### config.mk
export PLATFORM = asap7
export DESIGN_NAME = dmem_arbiter_flat
export DESIGN_NICKNAME = d
export VERILOG_FILES = /design/src/rtl/dmem_arbiter_pkg.sv /design/src/rtl/dmem_arbiter_if.sv /design/src/rtl/dmem_arbiter_rr_grant2.sv /design/src/rtl/dmem_arbiter.sv /design/src/flat_wrapper.sv
export SDC_FILE = /design/constraint.sdc
export NUM_CORES = 1
export LEC_CHECK = 0
export BUFFER_PORTS_ARGS = -buffer_cell BUFx2_ASAP7_75t_R
export CORE_MARGIN = 0.5
export CORE_UTILIZATION = 40
export CORNER = TC
export CTS_BUF_LIST = BUFx8_ASAP7_75t_R
export CTS_CLUSTER_DIAMETER = 25
export DETAILED_ROUTE_END_ITERATION = 7
export PLACE_DENSITY = 0.75
export SLEW_MARGIN = 0
export SYNTH_ARGS = -nofsm -noshare
export SYNTH_HDL_FRONTEND = slang
export SYNTH_SLANG_ARGS = --single-unit
### constraint.sdc
# times in ps, capacitances in fF
create_clock -name CLK -period 310 [get_ports CLK]
set_input_delay 15.5 -clock CLK [delete_from_list [all_inputs] [get_ports CLK]]
set_output_delay 15.5 -clock CLK [all_outputs]
set_load 1 [all_outputs]
### src/rtl/dmem_arbiter_pkg.sv
`default_nettype none
// ============================================================================
// Module   : dmem_arbiter_pkg
// Brief    : Shared types and constants for the data-memory arbiter.
// Revision : 1.0 - initial release
// ============================================================================
package dmem_arbiter_pkg;

    // Owner state encoding: which port (if any) was granted last cycle
    typedef enum logic [1:0] {
        IDLE = 2'd0,
        OWN0 = 2'd1,
        OWN1 = 2'd2
    } owner_t;

    // Port indices
    localparam logic c_P0 = 1'b0;
    localparam logic c_P1 = 1'b1;

    // Default limit on back-to-back grants while the other port waits
    localparam int c_BURST_MAX_DEFAULT = 4;

endpackage
`default_nettype wire

### src/rtl/dmem_arbiter_if.sv
`default_nettype none
// ============================================================================
// Module   : dmem_arbiter_if
// Brief    : Requester ports and Data_Memory bus of the data-memory arbiter.
//            slave  = arbiter side, master = requester/memory side.
// Revision : 1.0 - initial release
// ============================================================================
interface dmem_arbiter_if #(
    parameter int WIDTH = 32
);
    logic             p0_req;
    logic             p0_we;
    logic [WIDTH-1:0] p0_addr;
    logic [WIDTH-1:0] p0_wdata;
    logic             p0_ready;
    logic             p0_rvalid;
    logic [WIDTH-1:0] p0_rdata;
    logic             p0_stall;

    logic             p1_req;
    logic             p1_we;
    logic [WIDTH-1:0] p1_addr;
    logic [WIDTH-1:0] p1_wdata;
    logic             p1_ready;
    logic             p1_rvalid;
    logic [WIDTH-1:0] p1_rdata;

    logic [WIDTH-1:0] mem_A;
    logic [WIDTH-1:0] mem_WD;
    logic             mem_WE;
    logic [WIDTH-1:0] mem_RD;

    modport slave (
        input  p0_req, p0_we, p0_addr, p0_wdata,
        output p0_ready, p0_rvalid, p0_rdata, p0_stall,
        input  p1_req, p1_we, p1_addr, p1_wdata,
        output p1_ready, p1_rvalid, p1_rdata,
        output mem_A, mem_WD, mem_WE,
        input  mem_RD
    );

    modport master (
        output p0_req, p0_we, p0_addr, p0_wdata,
        input  p0_ready, p0_rvalid, p0_rdata, p0_stall,
        output p1_req, p1_we, p1_addr, p1_wdata,
        input  p1_ready, p1_rvalid, p1_rdata,
        input  mem_A, mem_WD, mem_WE,
        output mem_RD
    );

endinterface
`default_nettype wire

### src/rtl/dmem_arbiter_rr_grant2.sv
`default_nettype none
// ============================================================================
// Module   : rr_grant2
// Brief    : Combinational 2-way round-robin grant with a burst-length
//            override so the current owner cannot starve the other port.
// Revision : 1.0 - initial release
// ============================================================================
module rr_grant2
    import dmem_arbiter_pkg::*;
#(
    parameter int BURST_MAX = c_BURST_MAX_DEFAULT,
    parameter int CNT_W     = 3
) (
    input  logic [1:0]       i_req,
    input  owner_t           i_state,
    input  logic [CNT_W-1:0] i_cnt,
    input  logic             i_last,
    output logic [1:0]       o_gnt
);

    localparam logic [CNT_W-1:0] c_LIMIT = CNT_W'(BURST_MAX);

    // Owner keeps the port until its burst is spent and the other side waits
    always_comb begin
        o_gnt = 2'b00;
        case (i_state)
            OWN0: begin
                if (i_req[0] && ((i_cnt < c_LIMIT) || !i_req[1])) o_gnt = 2'b01;
                else if (i_req[1])                                 o_gnt = 2'b10;
            end
            OWN1: begin
                if (i_req[1] && ((i_cnt < c_LIMIT) || !i_req[0])) o_gnt = 2'b10;
                else if (i_req[0])                                 o_gnt = 2'b01;
            end
            default: begin
                // Tie goes to the port not served last
                if (i_req == 2'b11) o_gnt = i_last ? 2'b01 : 2'b10;
                else                o_gnt = i_req;
            end
        endcase
    end

endmodule
`default_nettype wire

### src/rtl/dmem_arbiter.sv
`default_nettype none
// ============================================================================
// Module   : dmem_arbiter
// Brief    : Shares the single-port Data_Memory between the MEM stage (port 0)
//            and the loader/debug DMA (port 1). One access per cycle, read
//            data returned registered one cycle after the grant.
// Revision : 1.0 - initial release
// ============================================================================
module dmem_arbiter
    import dmem_arbiter_pkg::*;
#(
    parameter int WIDTH     = 32,
    parameter int BURST_MAX = c_BURST_MAX_DEFAULT
) (
    input  logic          CLK,
    input  logic          RST,
    dmem_arbiter_if.slave bus
);

    localparam int                 c_CNT_W   = $clog2(BURST_MAX + 1);
    localparam logic [c_CNT_W-1:0] c_CNT_MAX = c_CNT_W'(BURST_MAX);

    owner_t             r_state;
    owner_t             w_state_nxt;
    logic [c_CNT_W-1:0] r_cnt;
    logic [c_CNT_W-1:0] w_cnt_nxt;
    logic               r_last;
    logic               w_last_nxt;

    logic [1:0]         w_req;
    logic [1:0]         w_gnt;
    logic               w_any;
    logic               w_sel;
    logic               w_we;

    logic               r_rvalid;
    logic               r_rd_sel;
    logic [WIDTH-1:0]   r_p0_rdata;
    logic [WIDTH-1:0]   r_p1_rdata;

    assign w_req = {bus.p1_req, bus.p0_req};

    rr_grant2 #(
        .BURST_MAX (BURST_MAX),
        .CNT_W     (c_CNT_W)
    ) u_grant (
        .i_req   (w_req),
        .i_state (r_state),
        .i_cnt   (r_cnt),
        .i_last  (r_last),
        .o_gnt   (w_gnt)
    );

    assign w_any = |w_gnt;
    // Port 1 only when it holds the grant; idle bus shows port 0's values
    assign w_sel = w_gnt[1] ? c_P1 : c_P0;
    assign w_we  = (w_sel == c_P1) ? bus.p1_we : bus.p0_we;

    assign bus.mem_A  = (w_sel == c_P1) ? bus.p1_addr  : bus.p0_addr;
    assign bus.mem_WD = (w_sel == c_P1) ? bus.p1_wdata : bus.p0_wdata;
    // Reset cycle must never commit a write
    assign bus.mem_WE = w_any & w_we & ~RST;

    assign bus.p0_ready = w_gnt[0];
    assign bus.p1_ready = w_gnt[1];
    assign bus.p0_stall = bus.p0_req & ~w_gnt[0];

    assign bus.p0_rvalid = r_rvalid & (r_rd_sel == c_P0);
    assign bus.p1_rvalid = r_rvalid & (r_rd_sel == c_P1);
    assign bus.p0_rdata  = r_p0_rdata;
    assign bus.p1_rdata  = r_p1_rdata;

    // Next owner, burst count and last-served port from this cycle's grant
    always_comb begin
        w_state_nxt = IDLE;
        w_cnt_nxt   = '0;
        w_last_nxt  = r_last;
        if (w_any) begin
            w_state_nxt = (w_sel == c_P1) ? OWN1 : OWN0;
            w_last_nxt  = w_sel;
            if (w_state_nxt == r_state)
                w_cnt_nxt = (r_cnt == c_CNT_MAX) ? r_cnt : r_cnt + c_CNT_W'(1);
            else
                w_cnt_nxt = c_CNT_W'(1);
        end
    end

    // Owner state register
    always_ff @(posedge CLK) begin
        if (RST) begin
            r_state <= IDLE;
            r_cnt   <= '0;
            r_last  <= c_P1;
        end else begin
            r_state <= w_state_nxt;
            r_cnt   <= w_cnt_nxt;
            r_last  <= w_last_nxt;
        end
    end

    // Capture read data at the granting edge; rvalid pulses for one cycle
    always_ff @(posedge CLK) begin
        if (RST) begin
            r_rvalid   <= 1'b0;
            r_rd_sel   <= c_P0;
            r_p0_rdata <= '0;
            r_p1_rdata <= '0;
        end else begin
            r_rvalid <= w_any & ~w_we;
            if (w_any && !w_we) begin
                r_rd_sel <= w_sel;
                if (w_sel == c_P1) r_p1_rdata <= bus.mem_RD;
                else               r_p0_rdata <= bus.mem_RD;
            end
        end
    end

endmodule
`default_nettype wire

### src/flat_wrapper.sv
// flat-port wrapper written by rule: the top's interface ports become plain ports
module dmem_arbiter_flat import dmem_arbiter_pkg::*;
#(
    parameter int WIDTH     = 32,
    parameter int BURST_MAX = c_BURST_MAX_DEFAULT
)
  (CLK, RST, bus_p0_req, bus_p0_we, bus_p0_addr, bus_p0_wdata, bus_p0_ready, bus_p0_rvalid, bus_p0_rdata, bus_p0_stall, bus_p1_req, bus_p1_we, bus_p1_addr, bus_p1_wdata, bus_p1_ready, bus_p1_rvalid, bus_p1_rdata, bus_mem_A, bus_mem_WD, bus_mem_WE, bus_mem_RD);
  dmem_arbiter_if #(.WIDTH(WIDTH)) bus_i ();
  input  logic CLK;
  input  logic RST;
  input wire logic [$bits(bus_i.p0_req)-1:0] bus_p0_req;
  input wire logic [$bits(bus_i.p0_we)-1:0] bus_p0_we;
  input wire logic [$bits(bus_i.p0_addr)-1:0] bus_p0_addr;
  input wire logic [$bits(bus_i.p0_wdata)-1:0] bus_p0_wdata;
  output wire logic [$bits(bus_i.p0_ready)-1:0] bus_p0_ready;
  output wire logic [$bits(bus_i.p0_rvalid)-1:0] bus_p0_rvalid;
  output wire logic [$bits(bus_i.p0_rdata)-1:0] bus_p0_rdata;
  output wire logic [$bits(bus_i.p0_stall)-1:0] bus_p0_stall;
  input wire logic [$bits(bus_i.p1_req)-1:0] bus_p1_req;
  input wire logic [$bits(bus_i.p1_we)-1:0] bus_p1_we;
  input wire logic [$bits(bus_i.p1_addr)-1:0] bus_p1_addr;
  input wire logic [$bits(bus_i.p1_wdata)-1:0] bus_p1_wdata;
  output wire logic [$bits(bus_i.p1_ready)-1:0] bus_p1_ready;
  output wire logic [$bits(bus_i.p1_rvalid)-1:0] bus_p1_rvalid;
  output wire logic [$bits(bus_i.p1_rdata)-1:0] bus_p1_rdata;
  output wire logic [$bits(bus_i.mem_A)-1:0] bus_mem_A;
  output wire logic [$bits(bus_i.mem_WD)-1:0] bus_mem_WD;
  output wire logic [$bits(bus_i.mem_WE)-1:0] bus_mem_WE;
  input wire logic [$bits(bus_i.mem_RD)-1:0] bus_mem_RD;
  assign bus_i.p0_req = bus_p0_req;
  assign bus_i.p0_we = bus_p0_we;
  assign bus_i.p0_addr = bus_p0_addr;
  assign bus_i.p0_wdata = bus_p0_wdata;
  assign bus_p0_ready = bus_i.p0_ready;
  assign bus_p0_rvalid = bus_i.p0_rvalid;
  assign bus_p0_rdata = bus_i.p0_rdata;
  assign bus_p0_stall = bus_i.p0_stall;
  assign bus_i.p1_req = bus_p1_req;
  assign bus_i.p1_we = bus_p1_we;
  assign bus_i.p1_addr = bus_p1_addr;
  assign bus_i.p1_wdata = bus_p1_wdata;
  assign bus_p1_ready = bus_i.p1_ready;
  assign bus_p1_rvalid = bus_i.p1_rvalid;
  assign bus_p1_rdata = bus_i.p1_rdata;
  assign bus_mem_A = bus_i.mem_A;
  assign bus_mem_WD = bus_i.mem_WD;
  assign bus_mem_WE = bus_i.mem_WE;
  assign bus_i.mem_RD = bus_mem_RD;
  dmem_arbiter #(.WIDTH(WIDTH), .BURST_MAX(BURST_MAX)) u_core (.CLK(CLK), .RST(RST), .bus(bus_i));
endmodule
== Yosys cells after proc, flatten, opt, wreduce, memory -nomap -nowiden ==
Cells that the tools add are included.
Storage, ports and cells
  register bits after elaboration: 72
  latch bits: 0
  bits in writable memories: 0
  bits in read-only memories: 0
  bits of input ports: 166
  output and inout bits: 134
  logic and storage cells: 56
  memories: 0
Operators by class
  $add $sub $neg: 1
  $mul: 0
  div/mod/pow operators: 0
  $lt $le $gt $ge: 1
  eq/ne operators: 6
  shift-type cells: 0
  multiplexer cells: 14
  bitwise logic cells: 13
  reduce and logical (&&, ||, !) cells: 13
Operators by type and width (count)
  2-to-1 mux 32 bit: 2
  2-to-1 mux 2 bit: 6
  inverter 1 bit: 7
  bitwise AND 1 bit: 6
  2-to-1 mux 1 bit: 5
  == test 2 bit, second input constant: 2
  case mux 2 bit (2 select lines): 1
  AND reduction 2 bit: 2
  OR reduction 2 bit: 2
  adder 3 x 1 -> 3 bit, second input constant: 1
  == test 3 bit, second input constant: 1
  logical AND 1 bit: 3
  logical NOT 1 bit: 3
  less-than comparator 3 bit, second input constant: 1
  OR reduction 3 bit: 1
  == test 2 x 1 -> 1 bit, second input constant: 1
  == test 2 bit: 1
  logical OR 1 bit: 2
  inequality test 2 bit, second input constant: 1

== Longest topological paths before layout ==
Gate-level depths: netlist of the first run.
  word-level depth: 10
  mapped depth: 9
  depth with buffers taken out: 6

== Cells and area by module ==
From an unflattened synthesis of the first run, not the netlist that was laid out.
Second synthesis, totals
  cell total of the unflattened synthesis: 480
  area total of the unflattened synthesis: 55.448 µm²
By module, submodules not included
  dmem_arbiter: instances 1, cells an instance 467, area an instance 54.179 µm², seq. area each 20.995 µm²
  rr_grant2: instances 1, cells an instance 13, area an instance 1.268 µm², seq. area each 0.000 µm²

== Least setup slack after synthesis of the first run ==
Ideal clock, no wire load.
  path kind: register -> output
  from: register u_core.r_state[0]
  to: output bus_mem_WD[10]
  arrival: 260.8 ps
  data required time: 294.5 ps
  slack: 33.7 ps
  cell stages (with the launch flop): 9
  buffers on the path: 2
  cell sequence: DFFHQNx1 -> OR2x2 -> AND4x1 -> AO211x2 -> INVx3 -> BUFx12f -> BUFx12f -> AND2x2 -> AO21x1
Between the ends
  word-level cells in the longest chain between the ends: 4
  elaborated cells between the ends (all ways): 5
  those cells by class: eq/ne (2); mux (3)
RTL lines
  start: declaration: line dmem_arbiter.sv:23  | owner_t r_state;
  start signal: assignment: line dmem_arbiter.sv:95  | r_state <= w_state_nxt;
  == test 2 bit / == test 2 x 1 -> 1 bit (equally long branches): line dmem_arbiter_rr_grant2.sv:26  | case (i_state)
  case mux 2 bit (2 select lines) (*): line dmem_arbiter_rr_grant2.sv:26
  2-to-1 mux 1 bit (*): line dmem_arbiter.sv:56  | assign w_sel = w_gnt[1] ? c_P1 : c_P0;
  2-to-1 mux 32 bit (*): line dmem_arbiter.sv:60  | assign bus.mem_WD = (w_sel == c_P1) ? bus.p1_wdata : bus.p0_wdata;
  end: declaration: line flat_wrapper.sv:27  | output wire logic [$bits(bus_i.mem_WD)-1:0] bus_mem_WD;
Every way passes the cells marked *; elsewhere a longest branch is shown, timed or not.

== Worst setup path after layout of the first run ==
  from: register u_core.r_state[0]
  to: output bus_mem_WE
Between the ends
  word-level cells in the longest chain between the ends: 6
  elaborated cells between the ends (all ways): 8
  those cells by class: eq/ne (2); mux (3); bitwise (2); reduce/logical (1)
RTL lines
  == test 2 bit / == test 2 x 1 -> 1 bit (equally long branches): line dmem_arbiter_rr_grant2.sv:26
  case mux 2 bit (2 select lines) (*): line dmem_arbiter_rr_grant2.sv:26
  2-to-1 mux 1 bit: line dmem_arbiter.sv:56
  2-to-1 mux 1 bit: line dmem_arbiter.sv:57  | assign w_we = (w_sel == c_P1) ? bus.p1_we : bus.p0_we;
  bitwise AND 1 bit (*) (2 in series): line dmem_arbiter.sv:62  | assign bus.mem_WE = w_any & w_we & ~RST;
  end: declaration: line flat_wrapper.sv:28  | output wire logic [$bits(bus_i.mem_WE)-1:0] bus_mem_WE;
Marks and branches as above.

==> flow_summary.toml, run 1 <==
[route]
routed_wirelength_mm = 1.66
wl_per_cell_um = 1.77
wl_m4_um = 230
viasPerCell = 6.28
drt_iter0_drc = 111
drt-m2-wl_um = 576
m3_length_um = 743
ant_nets = 0
vias = 5886
route.detailed.drc = 0
detail_route.first_pass.iterations = 4

[final_layout]
fill_cells = 755
multiInputGateArea_um2 = 31.9
area_growth_pct = 47.0
nets = 1009
fin_util_pct = 59.7
seq_area_um2 = 21.0
drive_gt1_share_pct = 61.4
diodes = 0

[floorplanning]
core_area_um2 = 148
die_y_um = 13.2
ios = 300
dieArea_um2 = 175
rows = 45
die_w_um = 13.2
start_util_pct = 40.6

[yosys]
yosys.area.top_type = "DFFHQNx1"
yosysMostFrequentCell = "AO21x1"
yosysUniqueCellTypes = 24
ys_seq_area_share_pct = 35.0
avgSynthCellArea_um2 = 0.115
yosys-top-cells-area = "DFFHQNx1, AO21x1, OA211x2"
syn_area_um2 = 59.9
synthArstFlopShare_pct = 0
synth_top_area_share_pct = 35.0
yosys_warnings = 1
ys_ff_latch = 72
synth_nets = 688
synth_cells = 522
ys.flop_type = "DFFHQNx1"
synth_common_cells = "AO21x1, INVx1, AND2x2, DFFHQNx1, OA211x2"

[grt]
grt_pass1_wl_mm = 2.66
grt_max_degree = 68
first_global_vias = 6053
overflow = 0
gr-usage-all-layers_pct = 11.5

[placement]
hpwl_mm = 1.28
gp_congestion = 0.608
dpl_worst_slack_ps = 1.25
io_buffers = 299

[critical_path]
slowest_delay_ps = 68
crit_family = "simple AND/OR/NAND/NOR gates"
start_kind = "register"
cp_num_buf_inv = 2
crit_fanout = 67
critPathRequiredTime_ps = 295
critPathKind = "register to output port"
path_cells = "OR2x2, AND4x1, AO211x2, BUFx16f, AND2x2, OA21x2, BUFx2"
slowest_stage = "DFFHQNx1"
end_kind = "output port"
crit_arrival_ps = 350

[power]
p_comb_share_pct = 30.5
p_switching_w = 0.000210
switching_share_pct = 27.6
seqPwrFrac_pct = 40.9
clkPwrFrac_pct = 28.6
leakage_nw = 84.2
pwr_density_cell_nw_per_um2 = 8670
power_w = 0.000763
p_int_w = 0.000553
peakVddDrop_uv = 2590

[flow_run]
maxCapViolations = 0

[timing]
finClkSkew_ps = 2.67
hold_slack_ps = 2.93
rsz0062_at_grt = "yes"
finalCritPeriodShare_pct = 118
finalSetupViolations = 66
timing.fmax_mhz = 2740
finalHoldViolCount = 0
final.setup.worst_slack_ps = -55.1
post-route-min-period_ps = 365
maxSlewHeadroom_pct = 55.3
worst_pin_slew_ps = 143
maxSlewViolCount = 0

[clock_network]
clock_path_buffers = 2
clk_latency_ps = 53
cts_made_buffers = 9
htree_levels = 3
cts_tree = "built"
cts_sinks = 72
clk_pin_slew_worst_paths_ps = 16
cts_root_buf = "BUFx8"

[worst_hold_path]
hold_path_class = "primary input to register"

[outcome]
violations = "negative setup slack"
outcome = "finished with violations"
path summary, 6_finish.rpt:
kind                                                end               startpoint  cells past startpoint  slack (ps)
worst min-delay path                    u_core.r_rvalid                bus_p1_we                      3           3
worst max register to register   u_core.bus.p1_rdata[6]        u_core.r_state[0]                      8          12
worst min register to register  u_core.bus.p0_rdata[22]  u_core.bus.p0_rdata[22]                      2          73
worst max-delay path                         bus_mem_WE        u_core.r_state[0]                      7         -55
power groups by stage:
stage,Combinational (W),Sequential [W],Clock (W)
floorplan,0.000128,0.000319,0
global placement,0.000214,0.000320,0
detailed placement,0.000215,0.000321,0
CTS,0.000231,0.000312,0.000220
global route,0.000244,0.000312,0.000230
finish,0.000233,0.000312,0.000218
sequential cells by signal, summed over array words and instances (netlist names):
signal and flops:
u_core.bus.p0_rdata 32, u_core.bus.p1_rdata 32, u_core.r_cnt 3, u_core.r_state 2
u_core.r_last 1, u_core.r_rd_sel 1, u_core.r_rvalid 1
kinds of logic after synthesis:
| logic type | share of synthesized area (%) |
|---|---|
| compound gates | 30.1 |
| xor+xnor | 0.268 |
| buf+inv | 11.8 |
| flops | 35.0 |
| simple gates | 22.8 |
layout by cell type (no fill, tap or decap), types with 2 or more instances in the layout:
cell type,Yosys,layout
BUFx12f,3,2
AND2x2,72,71
DFFHQNx1,72,72
AND3x1,4,4
INVx2,0,4
OA21x2,8,8
NAND2x1,34,34
AO21x1,99,99
BUFx2,32,312
OR2x2,3,3
BUFx4f,1,2
AO211x2,2,2
NOR2x1,39,39
BUFx6f,1,4
OA211x2,66,66
BUFx8,0,10
INVx1,73,73
BUFx3,5,31
worst min-delay path, cell delays in order:
cell	delay [ps]
BUFx2	17
AND2x2	22
NOR3x1	13
per-layer routing:
metal	vias to the layer above	global-route usage [%]	share of wire (%)
M7	-	0	0
M1	2350	-	-
M4	155	5.77	14
M3	533	21.9	45
M5	0	4.89	6.4
M6	0	0	0
M2	2848	23.6	35
stage by stage:
| step | std cells | area, µm² | setup TNS [ps] |
|---|---|---|---|
| CTS | 936 | 87.7 | -2445 |
| finish | 938 | 88.1 | -2634 |
| floorplan | 522 | 59.9 | 0 |
| global placement | 885 | 82.2 | 0 |
| detailed placement | 885 | 82.2 | 0 |
| global route | 938 | 88.1 | -3293 |
final cells by class:
| class | instances | area share [%] |
|---|---|---|
| multi-input cells | 334 | 36.2 |
| repair buffers | 352 | 30.8 |
| flip-flops and latches | 72 | 23.8 |
| inverters | 74 | 3.73 |
| well taps | 90 | 2.98 |
| clock buffers | 10 | 1.99 |
| clock inverters | 6 | 0.464 |
timing repair:
action / in CTS / in global routing
hold buffers: 32 / 0
pin swaps: 1 / 1
setup endpoints to repair: 65 / 66
endpoints found under the hold margin: 32 / 0
cloned: 2 / 1
setup buffers: 1 / 1
gates resized for setup: 23 / 11
Power figures use the tool's default switching activity.
==> run 2: changes to the inputs <==
--- a/config.mk
+++ b/config.mk
@@ -12,8 +12,11 @@
 export CTS_BUF_LIST = BUFx8_ASAP7_75t_R
 export CTS_CLUSTER_DIAMETER = 25
 export DETAILED_ROUTE_END_ITERATION = 7
-export PLACE_DENSITY = 0.75
+export PLACE_DENSITY = 0.76
+export RECOVER_POWER = 100
 export SLEW_MARGIN = 0
 export SYNTH_ARGS = -nofsm -noshare
 export SYNTH_HDL_FRONTEND = slang
+export SYNTH_HIERARCHICAL = 1
+export SYNTH_MINIMUM_KEEP_SIZE = 0
 export SYNTH_SLANG_ARGS = --single-unit
==> run 2 against run 1 <==
Against the previous run: the flow still finishes with violations (negative setup slack); routed wire length grew 12%; highest routed layer unchanged; design area is 8.9% higher; synthesized cell count is 8.0% lower; critical path depth rose by 3; critical path type unchanged; die area decreased by 6.9%.
==> flow_summary.toml, run 2 <==
[yosys]
synth_top_area_share_pct = 37.9
avgSynthCellArea_um2 = 0.116
synth_nets = 646
yosysUniqueCellTypes = 22
syn_area_um2 = 55.4
ys.flop_type = "DFFHQNx1"
yosys_warnings = 34
yosysMostFrequentCell = "AO21x1"
synth_cells = 480
yosys-top-cells-area = "DFFHQNx1, AO21x1, OA211x2"
ys_seq_area_share_pct = 37.9
yosys.area.top_type = "DFFHQNx1"
synth_common_cells = "AO21x1, INVx1, DFFHQNx1"
ys_ff_latch = 72
synthArstFlopShare_pct = 0

[timing]
hold_slack_ps = 12.4
rsz0062_at_grt = "yes"
maxSlewViolCount = 0
timing.fmax_mhz = 2850
worst_pin_slew_ps = 132
finClkSkew_ps = 2.81
finalCritPeriodShare_pct = 113
finalHoldViolCount = 0
post-route-min-period_ps = 351
maxSlewHeadroom_pct = 58.7
final.setup.worst_slack_ps = -40.7
fin_setup_tns_ps = -3392
finalSetupViolations = 101

[clock_network]
cts_tree = "built"
cts_made_buffers = 9
clk_latency_ps = 52
htree_levels = 3
cts_root_buf = "BUFx8"
clk_pin_slew_worst_paths_ps = 17
cts_sinks = 72
clock_path_buffers = 2

[floorplanning]
die_w_um = 12.8
dieArea_um2 = 163
die_y_um = 12.8
ios = 300
start_util_pct = 40.8
rows = 43
core_area_um2 = 136

[route]
route.detailed.drc = 0
detail_route.first_pass.iterations = 4
routed_wirelength_mm = 1.85
wl_per_cell_um = 1.98
viasPerCell = 6.47
ant_nets = 0
drt_iter0_drc = 111
vias = 6047

[grt]
grt_util_m3_pct = 24.0
grt_util_m2_pct = 27.0
grt_pass1_wl_mm = 2.66
grt_max_degree = 47
first_global_vias = 5857
overflow = 0
grt-busiest-layer = "M2"
gr-usage-all-layers_pct = 12.5
use_m4_pct = 6.12

[power]
leakage_nw = 100
peakVddDrop_uv = 4190
seqPwrFrac_pct = 35.8
clkPwrFrac_pct = 25.6
p_comb_share_pct = 38.6
pwr_density_cell_nw_per_um2 = 9170
p_int_w = 0.000634
switching_share_pct = 27.9
p_switching_w = 0.000245

[critical_path]
path_cells = "INVx2, AND2x2, AO21x1, AOI221x1, BUFx6f, BUFx12f, BUFx12f, AND2x4, AO21x1, BUFx3"
end_kind = "output port"
crit_family = "buffers and inverters"
cp_num_buf_inv = 5
critPathKind = "register to output port"
slowest_stage = "DFFHQNx1"
crit_arrival_ps = 335
start_kind = "register"
cp-startpoint = "u_core/r_state[1]"
critPathRequiredTime_ps = 295
slowest_delay_ps = 57
rr_startpoint = "u_core/r_state[1]"
crit_fanout = 8

[final_layout]
area_growth_pct = 72.9
nets = 1009
diodes = 0
layout_common_cells = "BUFx2, AO21x1, INVx1, DFFHQNx1, OA211x2"
drive_gt1_share_pct = 65.4
final_common_cell = "BUFx2"

[worst_hold_path]
min_from = "bus_mem_RD[29]"
hold_path_class = "primary input to register"

[placement]
gp_congestion = 0.617
hpwl_mm = 1.32
dpl_worst_slack_ps = 4.86
io_buffers = 299

[flow_run]
maxCapViolations = 0

[outcome]
outcome = "finished with violations"
violations = "negative setup slack"
-- run 2: cell count changes in the layout (fill, tap and decap cells not counted), sizes merged, moves of 3 or more --
cell,change
BUF,+38
AO21,+3
NOR2,-35
OR3,+3
INV,+3
AND3,-3
OA21,-6
-- run 2: metal layers --
metal  up-vias  routed length (µm)
M2        2986                 642
M3         571                 838
M7           -                   0
M4         187                 252
M1        2303                   -
M5           0                 119
M6           0                   0
-- run 2: area by class of cell --
type,count,area [µm²]
Clock inverter,6,0.714
Clock buffer,10,1.75
Multi-Input combinational cell,292,30.7
Fill cell,696,40.2
Inverter,78,3.59
Sequential cell,72,21.0
Tap cell,86,2.51
Timing Repair Buffer,390,35.6
-- run 2: timing repair --
item / 4_1_cts / 5_1_grt
resized for setup: 116 / 75
setup buffers: 8 / 8
setup endpoints to repair: 66 / 131
pin swaps: 39 / 18
cloned: 10 / 9
endpoints found under the hold margin: 66 / 0
hold buffers: 34 / 0
-- run 2: worst paths after layout --
check | end | slack, ps | depth (start not counted)
setup / recovery | bus_mem_A[21] | -41 | 10
hold / removal | u_core/bus.p0_rdata[29] | 12 | 3
setup reg to reg | u_core/bus.p0_rdata[31] | -35 | 12
hold reg to reg | u_core/r_last | 69 | 2
-- run 2: kinds of logic (layout without fill, tap and decap cells) --
| kind of cell | after synthesis | after routing | share of synthesized area (%) |
|---|---|---|---|
| AOI/OAI and AO/OA | 174 | 174 | 31.6 |
| and+or+nand+nor | 117 | 117 | 18.5 |
| buffers and inverters | 116 | 484 | 11.8 |
| DFF | 72 | 72 | 37.9 |
| xor gates and xnor gates | 1 | 1 | 0.289 |
-- run 2: power groups by stage --
stage	sequential (W)	clock [W]	combinational (W)
finish	0.000315	0.000225	0.000340
global placement	0.000323	0	0.000251
detailed placement	0.000324	0	0.000253
global route	0.000316	0.000234	0.000352
CTS	0.000315	0.000227	0.000306
floorplan	0.000322	0	0.000146
-- run 2: worst reg2reg max path, stage by stage (launching register included) --
cell,delay (ps)
DFFHQNx1,57
INVx2,20
AND2x2,24
AO21x1,19
AOI221x1,26
BUFx6f,29
BUFx3,22
OR3x2,38
BUFx6f,21
BUFx6f,17
BUFx6f,17
BUFx4f,20
OA211x2,31
-- run 2: through the flow --
stage | util, % | area [µm²] | total power [W] | std cells
floorplan | - | 55.5 | 0.000468 | 480
global placement | 58.4 | 79.4 | 0.000575 | 849
detailed placement | 58.4 | 79.4 | 0.000576 | 849
CTS | 66.4 | 90.3 | 0.000848 | 917
global route | 70.5 | 95.9 | 0.000902 | 934
finish | 70.5 | 95.9 | 0.000880 | 934
